[src/rtl/sig_a_pattern_gen_if.sv]
// Pattern offer channel: valid/ready handshake plus the pattern descriptor.
interface sig_a_pattern_gen_if #(
    parameter int unsigned PAT_W  = 16,
    parameter int unsigned HOLD_W = 4
);
    localparam int unsigned LEN_W = $clog2(PAT_W) + 1;

    logic              start_valid;
    logic              start_ready;
    logic [PAT_W-1:0]  pattern;
    logic [LEN_W-1:0]  length;
    logic [HOLD_W-1:0] hold;
    logic              idle_level;

    modport master (
        output start_valid, pattern, length, hold, idle_level,
        input  start_ready
    );

    modport slave (
        input  start_valid, pattern, length, hold, idle_level,
        output start_ready
    );
endinterface

[src/rtl/sig_a_pattern_gen.sv]
// Drives an accepted bit pattern MSB-first onto sig_a with a per-bit hold,
// and emits a registered fall_strobe plus a saturating fall count.
module sig_a_pattern_gen #(
    parameter int unsigned PAT_W  = 16,
    parameter int unsigned HOLD_W = 4,
    parameter int unsigned CNT_W  = 8
) (
    input  logic               clk,
    input  logic               rst,
    sig_a_pattern_gen_if.slave start,
    input  logic               clear_count,
    output logic               sig_a,
    output logic               busy,
    output logic               done,
    output logic               fall_strobe,
    output logic [CNT_W-1:0]   fall_count
);
    localparam int unsigned LEN_W = $clog2(PAT_W) + 1;
    localparam int unsigned IDX_W = $clog2(PAT_W);
    localparam logic [CNT_W-1:0] CNT_MAX = {CNT_W{1'b1}};

    typedef enum logic {IDLE, DRIVE} state_t;

    state_t             state_q, state_d;
    logic [PAT_W-1:0]   pat_q, pat_d;
    logic [IDX_W-1:0]   idx_q, idx_d;
    logic [HOLD_W-1:0]  hold_q, hold_d;
    logic [HOLD_W-1:0]  hcnt_q, hcnt_d;
    logic               idle_q, idle_d;
    logic               sig_a_d, busy_d, done_d, fall_d;
    logic [CNT_W-1:0]   count_d;

    logic               accept;
    logic [LEN_W-1:0]   eff_len;
    logic [IDX_W-1:0]   first_idx;
    logic [IDX_W-1:0]   idx_dec;
    logic               bit_end;
    logic               last_bit;

    // Zero and oversize lengths both mean a full-width pattern
    assign eff_len   = (start.length == '0 || start.length > LEN_W'(PAT_W))
                     ? LEN_W'(PAT_W) : start.length;
    assign first_idx = IDX_W'(eff_len - LEN_W'(1));
    assign idx_dec   = idx_q - IDX_W'(1);
    assign bit_end   = (hcnt_q == '0);
    assign last_bit  = bit_end && (idx_q == '0);

    assign start.start_ready = (state_q == IDLE);
    assign accept            = start.start_valid && (state_q == IDLE);

    // State register
    always_ff @(posedge clk or negedge rst) begin
        if (!rst) state_q <= IDLE;
        else      state_q <= state_d;
    end

    // Next-state logic
    always_comb begin
        state_d = state_q;
        case (state_q)
            IDLE:  if (accept)   state_d = DRIVE;
            DRIVE: if (last_bit) state_d = IDLE;
        endcase
    end

    // Datapath and output next values
    always_comb begin
        pat_d   = pat_q;
        idx_d   = idx_q;
        hold_d  = hold_q;
        hcnt_d  = hcnt_q;
        idle_d  = idle_q;
        sig_a_d = sig_a;
        done_d  = 1'b0;
        case (state_q)
            IDLE: begin
                sig_a_d = idle_q;
                if (accept) begin
                    pat_d   = start.pattern;
                    idx_d   = first_idx;
                    hold_d  = start.hold;
                    hcnt_d  = start.hold;
                    idle_d  = start.idle_level;
                    sig_a_d = start.pattern[first_idx];
                end
            end
            DRIVE: begin
                if (!bit_end) begin
                    hcnt_d  = hcnt_q - HOLD_W'(1);
                    sig_a_d = pat_q[idx_q];
                end else if (idx_q != '0) begin
                    idx_d   = idx_dec;
                    hcnt_d  = hold_q;
                    sig_a_d = pat_q[idx_dec];
                end else begin
                    sig_a_d = idle_q;
                    done_d  = 1'b1;
                end
            end
        endcase
        busy_d = (state_d == DRIVE);
        fall_d = sig_a & ~sig_a_d;
        // Clear wins over a coincident fall
        if (clear_count)
            count_d = '0;
        else if (fall_strobe && fall_count != CNT_MAX)
            count_d = fall_count + CNT_W'(1);
        else
            count_d = fall_count;
    end

    // Registered datapath and outputs
    always_ff @(posedge clk or negedge rst) begin
        if (!rst) begin
            pat_q       <= '0;
            idx_q       <= '0;
            hold_q      <= '0;
            hcnt_q      <= '0;
            idle_q      <= 1'b0;
            sig_a       <= 1'b0;
            busy        <= 1'b0;
            done        <= 1'b0;
            fall_strobe <= 1'b0;
            fall_count  <= '0;
        end else begin
            pat_q       <= pat_d;
            idx_q       <= idx_d;
            hold_q      <= hold_d;
            hcnt_q      <= hcnt_d;
            idle_q      <= idle_d;
            sig_a       <= sig_a_d;
            busy        <= busy_d;
            done        <= done_d;
            fall_strobe <= fall_d;
            fall_count  <= count_d;
        end
    end
endmodule

[src/flat_wrapper.sv]
// flat-port wrapper written by rule: the top's interface ports become plain ports
module sig_a_pattern_gen_flat 
#(
    parameter int unsigned PAT_W  = 16,
    parameter int unsigned HOLD_W = 4,
    parameter int unsigned CNT_W  = 8
)
  (clk, rst, clear_count, sig_a, busy, done, fall_strobe, fall_count, start_start_valid, start_pattern, start_length, start_hold, start_idle_level, start_start_ready);
  sig_a_pattern_gen_if #(.PAT_W(PAT_W), .HOLD_W(HOLD_W)) start_i ();
  input  logic clk;
  input  logic rst;
  input  logic clear_count;
  output logic sig_a;
  output logic busy;
  output logic done;
  output logic fall_strobe;
  output logic [CNT_W-1:0] fall_count;
  input wire logic [$bits(start_i.start_valid)-1:0] start_start_valid;
  input wire logic [$bits(start_i.pattern)-1:0] start_pattern;
  input wire logic [$bits(start_i.length)-1:0] start_length;
  input wire logic [$bits(start_i.hold)-1:0] start_hold;
  input wire logic [$bits(start_i.idle_level)-1:0] start_idle_level;
  output wire logic [$bits(start_i.start_ready)-1:0] start_start_ready;
  assign start_i.start_valid = start_start_valid;
  assign start_i.pattern = start_pattern;
  assign start_i.length = start_length;
  assign start_i.hold = start_hold;
  assign start_i.idle_level = start_idle_level;
  assign start_start_ready = start_i.start_ready;
  sig_a_pattern_gen #(.PAT_W(PAT_W), .HOLD_W(HOLD_W), .CNT_W(CNT_W)) u_core (.clk(clk), .rst(rst), .start(start_i), .clear_count(clear_count), .sig_a(sig_a), .busy(busy), .done(done), .fall_strobe(fall_strobe), .fall_count(fall_count));
endmodule
[config.mk]
export PLATFORM = asap7
export DESIGN_NAME = sig_a_pattern_gen_flat
export DESIGN_NICKNAME = d
export VERILOG_FILES = /design/src/rtl/sig_a_pattern_gen_if.sv /design/src/rtl/sig_a_pattern_gen.sv /design/src/flat_wrapper.sv
export SDC_FILE = /design/constraint.sdc
export NUM_CORES = 1
export LEC_CHECK = 0
export BUFFER_PORTS_ARGS = -buffer_cell BUFx3_ASAP7_75t_R
export CAP_MARGIN = 15
export CORE_MARGIN = 0.5
export CORE_UTILIZATION = 60
export CORNER = BC
export DETAILED_ROUTE_END_ITERATION = 16
export PLACE_DENSITY = 0.88
export REMOVE_ABC_BUFFERS = 1
export SLEW_MARGIN = 5
export SYNTH_ARGS = -nofsm -noshare
export SYNTH_HDL_FRONTEND = slang
export SYNTH_SLANG_ARGS = --single-unit
[constraint.sdc]
# times in ps, capacitances in fF
create_clock -name clk -period 328 [get_ports clk]
set_input_delay 98.4 -clock clk [delete_from_list [all_inputs] [get_ports clk]]
set_output_delay 98.4 -clock clk [all_outputs]
set_load 2 [all_outputs]
==> results of run 1 <==
## layout by cell type, fill, tap and decap left out, types with 3 or more instances in the layout
master,Yosys,routed
AND2x2,14,14
AND3x1,19,19
AND3x4,4,4
AND4x1,4,4
AO21x1,37,37
AO221x1,3,3
AO222x2,3,3
AO32x1,3,3
AOI21x1,4,4
BUFx2,9,6
BUFx3,4,45
DFFASRHQNx1,41,41
INVx1,34,34
NAND2x1,13,13
NOR2x1,17,17
OA211x2,11,11
OA21x2,15,15
OAI21x1,6,6
OR2x2,6,6
OR3x1,6,6
OR4x1,4,4
TIEHIx1,1,41
XNOR2x2,5,5
## cell type report
| type | count | area [sq um] |
|---|---|---|
| flip-flops and latches | 41 | 15.5 |
| well taps | 58 | 1.69 |
| inverters | 36 | 1.69 |
| tie cells | 41 | 1.79 |
| clock buffers | 7 | 0.612 |
| multi-input cells | 186 | 19.2 |
| fillers | 335 | 17.2 |
| clock inverters | 1 | 0.0729 |
| repair buffers | 45 | 3.94 |
## metal layers
metal	global-route usage, %	up-vias	share of wire (%)
M7	0	-	0
M6	0	0	0
M5	2.74	0	1.8
M4	2.68	18	12
M3	24.3	209	51
M2	28.0	1493	35
M1	-	1075	-
## final timing paths
| check | start | end | slack [ps] | cells past startpoint |
|---|---|---|---|---|
| worst max-delay path | u_core.state_q | busy | 63 | 2 |
| worst min-delay path | u_core.sig_a | u_core.fall_strobe | 46 | 2 |
| worst max register to register | u_core.state_q | u_core.hcnt_q[3] | 94 | 7 |
| worst min register to register | u_core.sig_a | u_core.fall_strobe | 46 | 2 |
| max in group asynchronous | rst | u_core.pat_q[9] | 237 | 1 |
| min in group asynchronous | rst | u_core.hold_q[0] | 61 | 1 |
## cell usage after synthesis
master / instances
AND3x4: 4
AND3x2: 1
OAI21x1: 6
AOI21x1: 4
OA21x2: 15
AOI22x1: 2
OR3x1: 6
AO222x2: 3
OA211x2: 11
INVx6: 1
AO21x2: 2
INVx4: 1
AO32x1: 3
AO221x1: 3
OR5x1: 1
BUFx6f: 3
DFFASRHQNx1: 41
AO21x1: 37
AND4x1: 4
OR2x2: 6
AND2x2: 14
NAND3x1: 1
XNOR2x2: 5
OR4x1: 4
AND2x4: 1
BUFx2: 9
NAND2x1: 13
INVx1: 34
AOI211x1: 2
OAI22x1: 2
NOR2x1: 17
AND3x1: 19
TIEHIx1: 1
BUFx3: 4
## registers in the layout (all words and copies together), names as in the netlist
signal / flops
u_core.idle_q: 1
u_core.hcnt_q: 4
u_core.pat_q: 16
u_core.state_q: 1
u_core.fall_count: 8
u_core.hold_q: 4
u_core.sig_a: 1
u_core.fall_strobe: 1
u_core.done: 1
u_core.idx_q: 4
## worst max-delay path, cell delays in order, from the launching register on
cell and delay (ps):
DFFASRHQNx1 85, INVx4 22, BUFx3 18
## where the power goes
part           leakage (nW)  internal (mW)  total (mW)  switching, mW
logic                  21.5         0.0179      0.0384         0.0205
registers              4.55          0.123       0.123  0.00000000433
clock network         0.462         0.0399       0.102         0.0625
total                  26.5          0.181       0.264         0.0831
## metrics by stage
stage                     hold WS [ps]  utilization [%]  total power [mW]  worst slack [ps]
after floorplan                   42.2                -             0.145              82.4
after global placement            44.6             71.0             0.165              77.8
after detailed placement          45.1             71.0             0.165              76.3
after CTS                         46.1             72.1             0.264              64.5
after global routing              47.3             72.1             0.270              57.9
final                             45.7             72.1             0.264              63.0
## logic make-up (layout without fill, tap and decap cells)
family / after synthesis / after routing / share of synthesized area [%]
AND/OR/NAND/NOR: 91 / 91 / 23.0
AO/OA/AOI/OAI: 90 / 90 / 25.5
buffers and inverters: 52 / 89 / 8.27
flip-flops: 41 / 41 / 41.0
XOR/XNOR: 5 / 5 / 2.12
other: 1 / 41 / 0.115
==> flow_metrics.env, run 1 <==
export IMPL_drt_first_iter_violations=68
export IMPL_placed_area_sq_um=43.8
export IMPL_post_synth_num_cell_types=34
export IMPL_synth_largest_area_cell="DFFASRHQNx1"
export IMPL_criticalPathCategory="flip-flop to primary output"
export IMPL_final_cells=415
export IMPL_h_tree_depth=2
export IMPL_cts_root_buf="BUFx2"
export IMPL_gp_congestion=0.553
export IMPL_setup_viol=0
export IMPL_vias_per_cell=6.73
export IMPL_nNetsFinal=386
export IMPL_antenna_cells=0
export IMPL_ant_nets=0
export IMPL_dp_cells=407
export IMPL_grt_pass1_vias=2565
export IMPL_synthTopCellsByArea="DFFASRHQNx1, AO21x1, AND3x1"
export IMPL_worstSkewPairLatency_ps=40
export IMPL_fin_crit_sh_pct=80.8
export IMPL_setup_tns_ps=0
export IMPL_netlist_instances=280
export IMPL_worstMarginPinSlew_ps=102
export IMPL_cap_violations=0
export IMPL_cts_tree="built"
export IMPL_yosys_area_top_type_share_pct=41.0
export IMPL_power_density_mw_per_mm2=5920
export IMPL_post_drt_wl_per_cell_um=1.71
export IMPL_min_path_type="flip-flop to flip-flop"
export IMPL_drc=0
export IMPL_die_area_sq_um=80.1
export IMPL_syn_avg_cell_area_sq_um=0.135
export IMPL_final_area_sq_um=44.5
export IMPL_ys_ff_latch=41
export IMPL_layout_drive_gt1_share_pct=32.8
export IMPL_drt_pass1_iterations=3
export IMPL_clkSinkCount=41
export IMPL_maxSlewViolCount=0
export IMPL_overflow=0
export IMPL_final_min_clock_period_ps=265
export IMPL_wl_m3_um=363
export IMPL_routed_wl_um=708
export IMPL_portBuffers=42
export IMPL_numCtsBuffers=5
export IMPL_finClkSkew_ps=3.26
export IMPL_grt_pass1_wl_um=1170
export IMPL_area_growth_pct=17.5
export IMPL_cp_start_kind="flip-flop"
export IMPL_grt_usage_pct=11.8
export IMPL_initial_core_util_pct=61.4
export IMPL_post_cts_resize_count=0
export IMPL_grt_max_degree=42
export IMPL_synth_cell_area_sq_um=37.9
export IMPL_end_kind="primary output"
export IMPL_rows=29
export IMPL_yosys_warnings=1
export IMPL_rsz0062_at_grt="false"
export IMPL_cts_buffer_depth=2
export IMPL_hold_buffers=0
export IMPL_outcome="completed"
export IMPL_fp_dieH_um=8.95
export IMPL_power_leakage_nw=26.5
export IMPL_fp_dieW_um=8.95
export IMPL_m4WireLength_um=86
export IMPL_cp_required_ps=230
export IMPL_seq_area_frac_synth_pct=41.0
export IMPL_max_clock_freq_mhz=3770
export IMPL_hpwl_um=555
export IMPL_slew_headroom_pct=68.1
export IMPL_cp_max_fo=15
export IMPL_ir_worst_vdd_v=0.00195
export IMPL_drt_m2_wl_um=245
export IMPL_num_vias=2795
export IMPL_fp_coreArea_sq_um=61.7
export IMPL_postCtsSetupRepairBufs=0
export IMPL_final_hold_violation_count=0
export IMPL_ios=43
export IMPL_arrival_ps=167
export IMPL_cts_clk_slew_worst_paths_ps=27
Note: power is estimated with default switching activity, not from simulation.
==> inputs of run 2 (changes only) <==
CORE_UTILIZATION = 52   (was 60)
PLACE_DENSITY = 0.82   (was 0.88)
clock period = 220 ps   (was 328 ps; I/O delays follow)
==> run 2 against run 1 <==
  * Register-to-register slack worse by 84 ps
  * Largest power group unchanged
  * Via count up 1.4%
  * Largest cell class unchanged
  * Setup slack got worse by 53 ps
  * Sequential power is 49% higher
==> flow_metrics.env, run 2 (synthesis results as in run 1) <==
export IMPL_outcome="completed"
export IMPL_grt_pass1_wl_um=1200
export IMPL_cp_top_family="buffers and inverters"
export IMPL_power_leakage_nw=29.0
export IMPL_final_hold_violation_count=0
export IMPL_gp_congestion=0.547
export IMPL_cp_max_fo=23
export IMPL_cpPeakStageDelay_ps=48
export IMPL_fp_coreArea_sq_um=71.0
export IMPL_fp_dieW_um=9.54
export IMPL_largestRegisters="u_core.pat_q: 16 flops, u_core.fall_count: 8 flops"
export IMPL_post_drt_wl_per_cell_um=1.67
export IMPL_overflow=0
export IMPL_cts_clk_slew_worst_paths_ps=27
export IMPL_final_min_clock_period_ps=210
export IMPL_h_tree_depth=2
export IMPL_cap_violations=0
export IMPL_final_area_sq_um=46.2
export IMPL_hold_buffers=0
export IMPL_numCtsBuffers=5
export IMPL_use_m2_pct=24.3
export IMPL_initial_core_util_pct=53.4
export IMPL_min_path_type="primary input to asynchronous set/reset pin"
export IMPL_layout_drive_gt1_share_pct=35.7
export IMPL_setup_viol=0
export IMPL_nNetsFinal=402
export IMPL_final_cell_mix="BUFx3, DFFASRHQNx1, TIEHIx1"
export IMPL_slowest_stage="DFFASRHQNx1"
export IMPL_grt_max_degree=42
export IMPL_grt_most_used_layer="M2"
export IMPL_drt_first_iter_violations=47
export IMPL_cts_root_buf="BUFx2"
export IMPL_grt_usage_pct=10.6
export IMPL_hpwl_um=576
export IMPL_ir_worst_vdd_v=0.00223
export IMPL_max_clock_freq_mhz=4760
export IMPL_rows=31
export IMPL_maxSlewViolCount=0
export IMPL_ant_nets=0
export IMPL_antenna_cells=0
export IMPL_worstPathBufferInverterCount=2
export IMPL_num_vias=2833
export IMPL_hold_worst_slack_ps=31.3
export IMPL_placed_area_sq_um=45.1
export IMPL_area_growth_pct=21.8
export IMPL_drc=0
export IMPL_grt_pass1_vias=2628
export IMPL_slew_headroom_pct=70.6
export IMPL_regMostFlops="u_core.pat_q"
export IMPL_worstMarginPinSlew_ps=94.2
export IMPL_die_area_sq_um=91.0
export IMPL_m4_usage_pct=2.39
export IMPL_cts_buffer_depth=2
export IMPL_end_kind="primary output"
export IMPL_finClkSkew_ps=3.47
export IMPL_worstSkewPairLatency_ps=40
export IMPL_rsz0062_at_grt="false"
export IMPL_fp_dieH_um=9.54
export IMPL_clkSinkCount=41
export IMPL_cp_required_ps=154
export IMPL_use_m3_pct=22.2
export IMPL_portBuffers=42
export IMPL_cp_start_kind="flip-flop"
export IMPL_ios=43
export IMPL_largest_register_ffs=16
export IMPL_post_cts_resize_count=0
export IMPL_power_density_mw_per_mm2=8510
export IMPL_routed_wl_um=725
export IMPL_drt_pass1_iterations=4
export IMPL_layout_commonest_cell="BUFx3"
export IMPL_vias_per_cell=6.51
export IMPL_cp_cell_sequence="BUFx3, BUFx3"
export IMPL_fin_crit_sh_pct=95.4
export IMPL_criticalPathCategory="flip-flop to primary output"
export IMPL_arrival_ps=144
export IMPL_cts_tree="built"
export IMPL_path_common_cell="BUFx3"
run 2: changes by cell type in the layout (fill, tap and decap cells not counted):
cell and change:
BUFx3 +14, BUFx6f +2
run 2: power breakdown:
group          internal (mW)  switching (mW)
registers              0.183   0.00000000683
clock network         0.0596          0.0919
logic                 0.0279          0.0306
total                  0.270           0.122
run 2: per-layer routing:
layer  vias to the layer above  routed length [um]
M1                        1107                   -
M2                        1531                 255
M3                         179                 378
M4                          16                  79
M5                           0                  12
M6                           0                   0
M7                           -                   0
run 2: worst reg2reg max path, stage delays in order, from the launching register on:
cell and delay, ps:
DFFASRHQNx1 59, BUFx3 25, OA211x2 27, AO32x1 24, OR4x1 26, OA211x2 28
NAND2x1 10
run 2: timing repair:
action                                  CTS  global route
cloned                                    0             0
endpoints found under the setup margin    2             1
setup buffers                             3             1
run 2: per-stage QoR:
step	setup TNS (ps)	power [mW]	setup WS, ps	instances	utilization [%]
4_1_cts	0	0.394	0.947	434	64.8
6_report	0	0.393	10.0	435	65.1
2_1_floorplan	-221	0.216	-25.6	304	-
3_5_place_dp	0	0.247	0.815	423	63.5
5_1_grt	0	0.404	4.86	435	65.1
3_3_place_gp	0	0.247	1.98	423	63.5
run 2: worst paths after layout:
kind                             startpoint              endpoint  slack, ps  cells after the start
max                          u_core.state_q     start_start_ready         10                      2
min                                     rst      u_core.hold_q[1]         31                      1
max reg2reg                 u_core.idx_q[2]          u_core.sig_a         10                      6
min reg2reg                u_core.hcnt_q[3]      u_core.hcnt_q[3]         46                      1
max in group asynchronous               rst  u_core.fall_count[1]        163                      1
min in group clk                clear_count  u_core.fall_count[5]         32                      2
run 2: final cells by class:
cell class | instances | area, sq um
clock inverter | 1 | 0.0729
sequential | 41 | 15.5
timing repair buffer | 61 | 5.45
inverter | 36 | 1.69
tap | 62 | 1.81
fill | 379 | 24.8
clock buffer | 7 | 0.612
tie | 41 | 1.79
multi-input combinational | 186 | 19.2
==> inputs of run 3 (changes only) <==
RECOVER_POWER = 100   (was unset)
==> run 3 against run 2 <==
  * Setup slack gained 0.42 ps
  * Cell count is the same
  * Register-to-register slack is essentially flat
  * Sequential power is essentially flat
  * Die area is the same
  * Maximum frequency grew 0.20%
  * First-iteration DRC count shrank 13%
  * Largest cell class unchanged
==> flow_metrics.env, run 3 (synthesis results as in run 1) <==
export IMPL_drt_first_iter_violations=41
export IMPL_p_total_uw=392
export IMPL_max_clock_freq_mhz=4770
export IMPL_ant_nets=0
export IMPL_outcome="completed"
export IMPL_layout_commonest_cell="BUFx3"
export IMPL_min_path_type="primary input to flip-flop"
export IMPL_regMostFlops="u_core.pat_q"
export IMPL_antenna_cells=0
export IMPL_critical_path_startpoint="u_core.state_q"
export IMPL_arrival_ps=144
export IMPL_end_kind="primary output"
export IMPL_ir_worst_vdd_v=0.00224
export IMPL_cts_root_buf="BUFx2"
export IMPL_slew_headroom_pct=57.6
export IMPL_overflow=0
export IMPL_hold_worst_slack_ps=31.8
export IMPL_grt_pass1_vias=2628
export IMPL_routed_wl_um=728
export IMPL_critPathCapture="start_start_ready"
export IMPL_final_util_pct=64.3
export IMPL_die_area_sq_um=91.0
export IMPL_criticalPathCategory="flip-flop to primary output"
export IMPL_final_hold_violation_count=0
export IMPL_nNetsFinal=402
export IMPL_hold_buffers=0
export IMPL_reg2reg_slack_ps=11
export IMPL_num_vias=2846
export IMPL_drt_pass1_iterations=4
export IMPL_numCtsBuffers=5
export IMPL_final_min_clock_period_ps=210
export IMPL_cap_violations=0
export IMPL_drc=0
export IMPL_setup_viol=0
export IMPL_fp_dieH_um=9.54
export IMPL_cp_required_ps=154
export IMPL_cts_clk_slew_worst_paths_ps=27
export IMPL_hpwl_um=576
export IMPL_worstSkewPairLatency_ps=40
export IMPL_ios=43
export IMPL_final_area_sq_um=45.7
export IMPL_r2r_cells=7
export IMPL_post_cts_resize_count=0
export IMPL_fin_crit_sh_pct=95.2
export IMPL_grt_pass1_wl_um=1200
export IMPL_rows=31
export IMPL_layout_drive_gt1_share_pct=35.4
export IMPL_grt_max_degree=42
export IMPL_cp_max_fo=23
export IMPL_largestRegisters="u_core.pat_q: 16 flops, u_core.fall_count: 8 flops"
export IMPL_portBuffers=42
export IMPL_vias_per_cell=6.54
export IMPL_fp_coreArea_sq_um=71.0
export IMPL_gp_congestion=0.547
export IMPL_reg2reg_from="u_core.idx_q[2]"
export IMPL_clkSinkCount=41
export IMPL_finClkSkew_ps=3.83
export IMPL_initial_core_util_pct=53.4
export IMPL_maxSlewViolCount=0
export IMPL_post_drt_wl_per_cell_um=1.67
export IMPL_fp_dieW_um=9.54
export IMPL_area_growth_pct=20.4
export IMPL_placed_area_sq_um=45.1
export IMPL_cp_start_kind="flip-flop"
export IMPL_largest_register_ffs=16
export IMPL_cts_tree="built"
export IMPL_dp_cells=423
export IMPL_grt_usage_pct=10.6
export IMPL_worstMarginPinSlew_ps=136
export IMPL_h_tree_depth=2
export IMPL_rsz0062_at_grt="false"
export IMPL_power_leakage_nw=28.1
export IMPL_cts_buffer_depth=2
export IMPL_final_cells=435
export IMPL_final_cell_mix="BUFx3, DFFASRHQNx1, TIEHIx1"
export IMPL_reg2reg_to="u_core.sig_a"
export IMPL_power_density_mw_per_mm2=8600
run 3: per-layer routing:
layer	GRT usage (%)	wire length, um	vias up
M3	22.2	382	180
M4	2.39	80	16
M1	-	-	1107
M6	0	0	0
M7	0	0	-
M5	2.35	12	0
M2	24.3	253	1543
run 3: area by class of cell:
cell class | instances | area (sq um)
fill | 383 | 25.3
multi-input combinational | 186 | 18.9
sequential | 41 | 15.5
timing repair buffer | 61 | 5.25
tap | 62 | 1.81
tie | 41 | 1.79
inverter | 36 | 1.66
clock buffer | 7 | 0.612
clock inverter | 1 | 0.0729
run 3: how the worst min path moves through the flow:
stage	startpoint	endpoint	slack, ps	depth (start not counted)
floorplan	u_core.fall_count[6]	u_core.fall_count[6]	42	1
global placement	u_core.hcnt_q[3]	u_core.hcnt_q[3]	45	1
detailed placement	u_core.hcnt_q[3]	u_core.hcnt_q[3]	45	1
CTS	clear_count	u_core.fall_count[0]	31	2
global route	clear_count	u_core.fall_count[0]	30	2
finish	clear_count	u_core.fall_count[5]	32	2
run 3: worst max-delay path: stages (launching register included):
cell and delay, ps:
DFFASRHQNx1 48, BUFx3 31, BUFx3 22
run 3: power by group:
part	switching (mW)	total [mW]	internal, mW
clock network	0.0915	0.151	0.0596
logic	0.0305	0.0583	0.0278
registers	0.00000000683	0.183	0.183
total	0.122	0.392	0.270
run 3: what timing repair did:
action	CTS	global route
setup buffers	3	1
hold endpoints to repair	0	0
setup endpoints to repair	2	1
run 3: through the flow:
stage,worst slack [ps],setup TNS [ps]
floorplan,-25.6,-221
global placement,1.98,0
detailed placement,0.815,0
CTS,0.947,0
global route,5.34,0
finish,10.5,0
